===== config.mk =====
export PLATFORM = asap7
export DESIGN_NAME = usb_ep_fifo_bank
export DESIGN_NICKNAME = d
export VERILOG_FILES = /design/src/rtl/usb_ep_fifo_bank.sv
export SDC_FILE = /design/constraint.sdc
export NUM_CORES = 1
export LEC_CHECK = 0
export BUFFER_PORTS_ARGS = -buffer_cell BUFx2_ASAP7_75t_R
export CAP_MARGIN = 0
export CELL_PAD_IN_SITES_DETAIL_PLACEMENT = 0
export CELL_PAD_IN_SITES_GLOBAL_PLACEMENT = 2
export CORE_UTILIZATION = 35
export CORNER = TC
export DETAILED_ROUTE_END_ITERATION = 16
export PLACE_DENSITY_LB_ADDON = 0.05
export REMOVE_ABC_BUFFERS = 1
export SYNTH_ARGS = -nofsm -noshare
export SYNTH_HDL_FRONTEND = slang
export SYNTH_SLANG_ARGS = --single-unit

===== constraint.sdc =====
# times in ps, capacitances in fF
create_clock -name clk -period 850 [get_ports clk]
set_input_delay 85 -clock clk [delete_from_list [all_inputs] [get_ports clk]]
set_output_delay 85 -clock clk [all_outputs]
set_load 1 [all_outputs]

===== src/rtl/usb_ep_fifo_bank.sv =====
// ============================================================================
// Module   : usb_ep_fifo_bank
// Purpose  : Parametrised USB endpoint buffer bank with packet-level
//            commit/rollback between the SIE and the application.
// Revision : 1.0 - initial release
// ============================================================================
`default_nettype none

module usb_ep_fifo_bank #(
    parameter int                NUM_EP = 3,
    parameter int                WIDTH  = 8,
    parameter int                DEPTH  = 16,
    parameter logic [NUM_EP-1:0] EP_IN  = 3'b101,
    localparam int               EPW    = (NUM_EP > 1) ? $clog2(NUM_EP) : 1,
    localparam int               AW     = $clog2(DEPTH)
) (
    input  logic                       clk,
    input  logic                       reset,
    input  logic [EPW-1:0]             sie_ep,
    input  logic                       sie_wr,
    input  logic [WIDTH-1:0]           sie_wdata,
    input  logic                       sie_rd,
    output logic [WIDTH-1:0]           sie_rdata,
    input  logic                       sie_commit,
    input  logic                       sie_rollback,
    output logic                       sie_empty,
    output logic                       sie_full,
    input  logic [NUM_EP-1:0]          usr_wr,
    input  logic [NUM_EP*WIDTH-1:0]    usr_wdata,
    input  logic [NUM_EP-1:0]          usr_rd,
    output logic [NUM_EP*WIDTH-1:0]    usr_rdata,
    output logic [NUM_EP-1:0]          usr_empty,
    output logic [NUM_EP-1:0]          usr_full,
    output logic [NUM_EP*(AW+1)-1:0]   usr_level,
    input  logic [NUM_EP-1:0]          usr_sclr
);

    localparam logic [AW:0] c_depth = (AW+1)'(DEPTH);

    logic [NUM_EP-1:0] w_ep_sie_empty;
    logic [NUM_EP-1:0] w_ep_sie_full;
    logic [NUM_EP-1:0] w_ep_sie_rd;
    logic [WIDTH-1:0]  w_ep_rd_word [NUM_EP];

    logic [WIDTH-1:0]  r_sie_rdata;
    logic [WIDTH-1:0]  w_sie_rd_word;
    logic              w_sie_rd_any;
    logic              w_sie_empty;
    logic              w_sie_full;

    for (genvar gi = 0; gi < NUM_EP; gi++) begin : g_ep
        localparam bit c_is_in = EP_IN[gi];

        logic [AW:0]      r_wp, r_wc, r_rp, r_rc;
        logic [WIDTH-1:0] r_mem [DEPTH];
        logic [WIDTH-1:0] r_usr_rdata;

        logic             w_sel, w_clr;
        logic             w_wr_req, w_rd_req, w_wr_ok, w_rd_ok;
        logic             w_full, w_empty, w_commit, w_rollback;
        logic [AW:0]      w_used, w_level, w_wp_inc, w_rp_inc;
        logic [WIDTH-1:0] w_wdata;

        assign w_sel      = (sie_ep == EPW'(gi));
        assign w_clr      = usr_sclr[gi];
        assign w_wr_req   = c_is_in ? usr_wr[gi] : (w_sel & sie_wr);
        assign w_rd_req   = c_is_in ? (w_sel & sie_rd) : usr_rd[gi];
        assign w_wdata    = c_is_in ? usr_wdata[gi*WIDTH +: WIDTH] : sie_wdata;

        // Space is freed only by the committed read pointer on IN endpoints
        // (un-ACKed data may be retransmitted), by the live read pointer on OUT.
        assign w_used     = c_is_in ? (r_wp - r_rc) : (r_wp - r_rp);
        assign w_level    = c_is_in ? (r_wp - r_rc) : (r_wc - r_rp);
        assign w_full     = (w_used == c_depth);
        assign w_empty    = c_is_in ? (r_rp == r_wp) : (r_rp == r_wc);

        assign w_wr_ok    = w_wr_req & ~w_full  & ~w_clr;
        assign w_rd_ok    = w_rd_req & ~w_empty & ~w_clr;
        assign w_wp_inc   = r_wp + {{AW{1'b0}}, w_wr_ok};
        assign w_rp_inc   = r_rp + {{AW{1'b0}}, w_rd_ok};
        assign w_rollback = w_sel & sie_rollback;
        assign w_commit   = w_sel & sie_commit & ~sie_rollback;

        always_ff @(posedge clk) begin
            if (reset || w_clr) begin
                r_wp <= '0;
                r_wc <= '0;
                r_rp <= '0;
                r_rc <= '0;
            end else if (c_is_in) begin
                r_wp <= w_wp_inc;
                r_wc <= w_wp_inc;
                r_rp <= w_rollback ? r_rc : w_rp_inc;
                if (w_commit) begin
                    r_rc <= w_rp_inc;
                end
            end else begin
                r_wp <= w_rollback ? r_wc : w_wp_inc;
                if (w_commit) begin
                    r_wc <= w_wp_inc;
                end
                r_rp <= w_rp_inc;
                r_rc <= w_rp_inc;
            end
        end

        always_ff @(posedge clk) begin
            if (w_wr_ok) begin
                r_mem[r_wp[AW-1:0]] <= w_wdata;
            end
        end

        always_ff @(posedge clk) begin
            if (reset) begin
                r_usr_rdata <= '0;
            end else if (!c_is_in && w_rd_ok) begin
                r_usr_rdata <= r_mem[r_rp[AW-1:0]];
            end
        end

        assign usr_rdata[gi*WIDTH +: WIDTH]  = r_usr_rdata;
        assign usr_empty[gi]                 = c_is_in ? 1'b0 : w_empty;
        assign usr_full[gi]                  = c_is_in ? w_full : 1'b0;
        assign usr_level[gi*(AW+1) +: AW+1]  = w_level;

        assign w_ep_sie_empty[gi] = c_is_in ? w_empty : 1'b1;
        assign w_ep_sie_full[gi]  = c_is_in ? 1'b1 : w_full;
        assign w_ep_sie_rd[gi]    = c_is_in & w_rd_ok;
        assign w_ep_rd_word[gi]   = r_mem[r_rp[AW-1:0]];
    end

    // Out-of-range endpoint numbers match no entry and fall to empty=full=1.
    always_comb begin
        w_sie_empty   = 1'b1;
        w_sie_full    = 1'b1;
        w_sie_rd_any  = 1'b0;
        w_sie_rd_word = '0;
        for (int i = 0; i < NUM_EP; i++) begin
            if (sie_ep == EPW'(i)) begin
                w_sie_empty = w_ep_sie_empty[i];
                w_sie_full  = w_ep_sie_full[i];
            end
            if (w_ep_sie_rd[i]) begin
                w_sie_rd_any  = 1'b1;
                w_sie_rd_word = w_ep_rd_word[i];
            end
        end
    end

    always_ff @(posedge clk) begin
        if (reset) begin
            r_sie_rdata <= '0;
        end else if (w_sie_rd_any) begin
            r_sie_rdata <= w_sie_rd_word;
        end
    end

    assign sie_rdata = r_sie_rdata;
    assign sie_empty = w_sie_empty;
    assign sie_full  = w_sie_full;

endmodule

`default_nettype wire


==> results of run 1 <==
[power by group through the flow]
| stage | Clock (mW) | Sequential [mW] | Combinational [mW] |
|---|---|---|---|
| 4_1_cts | 0.559 | 0.658 | 0.0834 |
| 6_report | 0.552 | 0.657 | 0.0830 |
| 2_1_floorplan | 0 | 0.678 | 0.0580 |
| 3_3_place_gp | 0 | 0.679 | 0.0827 |
| 3_5_place_dp | 0 | 0.679 | 0.0829 |
| 5_1_grt | 0.578 | 0.656 | 0.0880 |
[synthesized netlist by cell type (2+ instances only)]
library cell / n
OA21x2: 158
AOI22x1: 6
XOR2x2: 17
MAJx2: 4
AOI21x1: 12
AND3x1: 278
OR2x2: 16
NAND2x2: 25
AO211x2: 2
AND5x1: 8
OA31x2: 2
OAI22x1: 2
AO221x1: 8
INVx3: 2
NAND2x1: 282
OA211x2: 170
BUFx6f: 12
OR4x1: 21
AO21x1: 348
OA222x2: 2
NOR2x2: 3
BUFx2: 195
FAx1: 5
AND5x2: 3
XNOR2x2: 26
AND4x1: 33
AND2x2: 60
DFFHQNx1: 445
XNOR2x1: 3
AO222x2: 2
OR3x1: 107
OAI21x1: 19
INVx1: 392
AOI211x1: 2
NOR2x1: 72
BUFx3: 24
BUFx4f: 3
INVx2: 2
AO32x1: 15
BUFx12f: 2
OR5x1: 10
OA33x2: 2
[critical path, stage by stage (launching register included)]
cell and delay [ps]:
DFFHQNx1 104, INVx1 64, OA211x2 63, OA31x2 25, OR5x1 108, INVx3 78
BUFx2 37
[state kept, by name, indices dropped and copies added (netlist names)]
| name | count |
|---|---|
| g_ep.r_wp | 15 |
| g_ep.r_mem | 384 |
| g_ep.r_rp | 15 |
| g_ep.r_rc | 10 |
| g_ep.r_wc | 5 |
| g_ep.r_usr_rdata | 8 |
| sie_rdata | 8 |
[per-stage QoR]
stage | worst slack [ps] | total power, mW | hold slack, ps | TNS [ps]
2_1_floorplan | -9.67 | 0.736 | 55.3 | -82.0
3_3_place_gp | 275 | 0.761 | 58.9 | 0
3_5_place_dp | 278 | 0.762 | 58.6 | 0
4_1_cts | 163 | 1.30 | 16.6 | 0
5_1_grt | 142 | 1.32 | 16.4 | 0
6_report | 175 | 1.29 | 20.2 | 0
[worst min path at each step]
stage	startpoint	endpoint	slack [ps]	depth (start not counted)
floorplan	g_ep[1].r_wc[4]$_SDFFE_PP0P_	g_ep[1].r_wc[4]$_SDFFE_PP0P_	55	1
global placement	g_ep[1].r_wc[2]$_SDFFE_PP0P_	g_ep[1].r_wc[2]$_SDFFE_PP0P_	59	1
detailed placement	g_ep[1].r_wc[2]$_SDFFE_PP0P_	g_ep[1].r_wc[2]$_SDFFE_PP0P_	59	1
CTS	sie_rollback	g_ep[1].r_wp[0]$_SDFF_PP0_	17	2
global route	sie_rollback	g_ep[1].r_wp[0]$_SDFF_PP0_	16	2
finish	sie_rollback	g_ep[1].r_wp[0]$_SDFF_PP0_	20	2
[cell usage in the layout, fill, tap and decap left out, types with 33 or more instances in the layout]
| cell type | Yosys | final |
|---|---|---|
| DFFHQNx1 | 445 | 439 |
| INVx1 | 392 | 392 |
| AO21x1 | 348 | 348 |
| NAND2x1 | 282 | 282 |
| AND3x1 | 278 | 278 |
| OA211x2 | 170 | 170 |
| OA21x2 | 158 | 158 |
| OR3x1 | 107 | 107 |
| BUFx2 | 195 | 80 |
| NOR2x1 | 72 | 72 |
| AND2x2 | 60 | 60 |
| AND4x1 | 33 | 33 |
[metal layers]
layer	GRT usage	share of wire
M5	0.0120	0.017
M6	0	0
M7	0	0
M3	0.181	0.46
M4	0.0147	0.063
M2	0.237	0.46
[final cells by class]
type                       count  area [um^2]
tie                           19        0.831
timing repair buffer          91         7.36
multi-input combinational   1726          170
tap                          286         8.34
clock inverter                 5        0.365
clock buffer                  47         12.6
inverter                     396         17.4
fill                        4728          606
sequential                   445          130
[kinds of logic (layout without fill, tap and decap cells)]
| kind of cell | Yosys count | in the layout | share of synthesized area |
|---|---|---|---|
| AO/OA/AOI/OAI | 751 | 751 | 0.228 |
| other | 1 | 19 | 0.000130 |
| XOR/XNOR | 46 | 46 | 0.0221 |
| flip-flops | 445 | 445 | 0.386 |
| adder cells (fa/ha/maj) | 9 | 9 | 0.00460 |
| buffers and inverters | 632 | 539 | 0.108 |
| AND/OR/NAND/NOR | 920 | 920 | 0.251 |
==> impl_metrics.toml, run 1 <==
[cts]
htreeDepth = 1
insertion_delay_ps = 104
cts_sinks = 445
cts_setup_buffers = 0
cts_tree = "done"
cts-resized-gates = 0
cts_hold_buf = 0
root_buffer = "BUFx8"
cts_buffers = 28
clock_path_buffers = 3
path_clk_slew_ps = 18

[grt]
grt.overflow.total = 0
grt_pass1_vias = 20600
grt_usage = 0.0915
grt_pass1_wl_um = 12400
grt_max_degree = 96

[placed_design]
placed_cell_area_um2 = 333
gp_congestion = 0.560
dp_hpwl_um = 5710
port_buffers = 73
place_inst = 2962

[worst_setup_path]
ff2ff_setup_slack_ps = 217
worstSetupEndpoint = "usr_full[0]"
critPathArrivalTime_ps = 590
startpoint = "g_ep[0].r_wp[1]$_SDFF_PP0_"
cp_data_required_time_ps = 765
end_kind = "primary output"
critPathMaxFanout = 28
start_kind = "register"
critical_path_class = "reg -> out"
r2r_cells = 8
r2r_end = "g_ep[0].r_mem[7][2]$_DFFE_PP_"
r2r-start = "g_ep[0].r_wp[1]$_SDFF_PP0_"

[yosys]
synth_area_per_cell_um2 = 0.120
synth_top_area_cell = "DFFHQNx1"
yosys.area.top_type_share = 0.386
yosys-top-cells-area = "DFFHQNx1 (39%), AO21x1 (9.1%), NAND2x1 (7.3%), AND3x1 (7.2%), OA211x2 (5.9%)"
synth_warnings = 1
synth_cell_type_count = 46
ys_ff_latch = 445
synthArstFlopShare = 0
syn-cell-area_um2 = 336
synth_flop_cell = "DFFHQNx1"
synthCells = 2804
ys_seq_area_frac = 0.386

[sta]
slew_violations = 0
tightestPinTransition_ps = 249
grt_setup_unrepaired = "no"
finalCriticalPeriod_ps = 675
relSlewSlack = 0.223
finalHoldViolCount = 0
finalSetupViolCount = 0
period_share = 0.794
fin_skew_ps = 12.9
max_freq_mhz = 1480

[pwr]
pwr-share-seq = 0.509
ir_drop_mv = 1.96
pwr-share-clk = 0.427
pwr_density_cell_nw_per_um2 = 3730
power_switching_share = 0.226
comb_power_share = 0.064
p_leak_nw = 357
p_sw_mw = 0.292
internal_power_mw = 1.00

[final_layout]
drive_above_1_share = 0.236
post-route-util = 0.364
final_area_um2 = 346
fin_cells = 3015
layout-area-overhead-vs-synth_pct = 3.17
finalNetCount = 2761
num_antenna_cells = 0

[route]
dr_total_vias = 23500
routedWlPerCell_um = 2.84
ant_nets = 0
drt-m2-wl_um = 3910
vias_per_cell = 7.79
wl_m3_um = 3980
drt_iter0_markers = 565
routed_wl_um = 8570
drcViolationCount = 0
first_pass_iters = 4
wl_m4_um = 539

[die]
start_util = 0.353
fp.dieH_um = 33.0
ioPinCount = 104
die-area_um2 = 1090
die_x_um = 33.0
placeableCoreArea_um2 = 952
fp-row-count = 114

[status]
status = "complete, no violations"

[run]
max_cap_viol_count = 0

[worst_hold_path]
min_path_type = "in -> reg"
Note: power is estimated with default switching activity, not from simulation.
==> run 2, diff against run 1 <==
- clock period: 850 -> 615 ps (I/O delays scaled with it)
==> impl_metrics.toml, run 2 (same netlist as run 1, synthesis figures left out) <==
[status]
status = "complete, no violations"

[sta]
finalCriticalPeriod_ps = 586
relSlewSlack = 0.192
finalHoldViolCount = 0
finalSetupViolCount = 0
hold_slack_ps = 5.98
period_share = 0.952
tightestPinTransition_ps = 259
fin_skew_ps = 11.4
grt_setup_unrepaired = "no"
max_freq_mhz = 1710
slew_violations = 0

[cts]
cts_hold_buf = 2
htreeDepth = 1
cts_tree = "done"
cts-resized-gates = 0
cts_sinks = 445
cts_setup_buffers = 0
clock_path_buffers = 3
path_clk_slew_ps = 17
insertion_delay_ps = 103
root_buffer = "BUFx8"
cts_buffers = 28

[worst_setup_path]
critPathMaxFanout = 41
critPathArrivalTime_ps = 524
startpoint = "g_ep[0].r_wp[1]$_SDFF_PP0_"
cp_data_required_time_ps = 554
r2r_cells = 7
end_kind = "primary output"
critical_path_class = "reg -> out"
r2r-start = "g_ep[0].r_wp[1]$_SDFF_PP0_"
start_kind = "register"
ff2ff_setup_slack_ps = 112
r2r_end = "g_ep[0].r_mem[0][5]$_DFFE_PP_"
worstSetupEndpoint = "usr_full[0]"

[final_layout]
num_antenna_cells = 0
finalNetCount = 2771
mostFrequentLayoutCell = "DFFHQNx1"
layout-area-overhead-vs-synth_pct = 3.24
fin_cells = 3023
drive_above_1_share = 0.239
largest_reg_flops = 384
layout_common_cells = "DFFHQNx1 (439), INVx1 (392), AO21x1 (348)"

[worst_hold_path]
min_path_type = "in -> reg"
whs_path_depth = 3
hp-start = "usr_sclr[0]"

[route]
wl_m3_um = 4080
drcViolationCount = 0
dr_total_vias = 23500
wl_m4_um = 527
drt_iter0_markers = 492
ant_nets = 0
routedWlPerCell_um = 2.85
routed_wl_um = 8620
vias_per_cell = 7.78
drt-m2-wl_um = 3850
first_pass_iters = 4

[placed_design]
dp_hpwl_um = 5710
gp_congestion = 0.561
port_buffers = 73
place_inst = 2969

[pwr]
pwr-share-clk = 0.418
internal_power_mw = 1.36
power_switching_share = 0.229
comb_power_share = 0.066
ir_drop_mv = 2.52
pwr-share-seq = 0.516
pwr_density_cell_nw_per_um2 = 5080
p_leak_nw = 358
p_sw_mw = 0.404

[grt]
grt_pass1_wl_um = 12500
grt_max_degree = 114
grt_pass1_vias = 20900
grt_usage = 0.0924
grt.overflow.total = 0

[die]
die_x_um = 33.0
placeableCoreArea_um2 = 952
fp-row-count = 114
start_util = 0.353
fp.dieH_um = 33.0
ioPinCount = 104
die-area_um2 = 1090

[run]
max_cap_viol_count = 0
==> run 2: cell count changes in the layout (fill, tap and decap cells not counted), sizes merged <==
| cell | change |
|---|---|
| BUF | +7 |
| INV | +1 |
==> run 2: worst min path at each step <==
stage	slack [ps]	endpoint
detailed placement	58	g_ep[1].r_wc[4]$_SDFFE_PP0P_
global placement	59	g_ep[1].r_wc[4]$_SDFFE_PP0P_
floorplan	55	g_ep[1].r_wc[4]$_SDFFE_PP0P_
global route	2	g_ep[0].r_wp[3]$_SDFF_PP0_
CTS	1	g_ep[1].r_mem[5][3]$_DFFE_PP_
finish	6	g_ep[0].r_wp[3]$_SDFF_PP0_
==> run 2: area by class of cell <==
class,count,area [um^2]
Sequential cell,445,130
Timing Repair Buffer,101,8.24
Inverter,396,17.4
Fill cell,4765,606
Tie cell,19,0.831
Multi-Input combinational cell,1726,170
Clock inverter,6,0.525
Clock buffer,44,11.8
Tap cell,286,8.34
==> run 2: metal layers <==
| layer | global-route usage | vias up | share of wire |
|---|---|---|---|
| M5 | 0.0118 | 0 | 0.019 |
| M1 | - | 9152 | - |
| M3 | 0.186 | 979 | 0.47 |
| M7 | 0 | - | 0 |
| M6 | 0 | 0 | 0 |
| M2 | 0.235 | 13300 | 0.45 |
| M4 | 0.0152 | 101 | 0.061 |
==> run 2: stage by stage <==
step	setup TNS (ps)	power, mW	setup WS, ps	instance area [um^2]	utilization
final	0	1.76	29.5	347	0.364
after CTS	0	1.77	31.0	347	0.364
after global placement	0	1.05	131	334	0.351
after detailed placement	0	1.05	125	334	0.351
after floorplan	-54715	1.02	-245	318	-
after global routing	0	1.80	9.92	347	0.364
==> run 2: power by group through the flow <==
stage | Combinational (mW) | Sequential [mW] | Clock (mW)
floorplan | 0.0801 | 0.937 | 0
global placement | 0.115 | 0.937 | 0
detailed placement | 0.116 | 0.938 | 0
CTS | 0.116 | 0.909 | 0.747
global route | 0.123 | 0.907 | 0.772
finish | 0.116 | 0.908 | 0.736
==> run 2: worst max-delay path, cell delays in order, from the launching register on <==
cell      delay, ps
DFFHQNx1        105
INVx1            64
OA211x2          63
OA31x2           25
OR5x1            58
INVx3            57
BUFx2            39
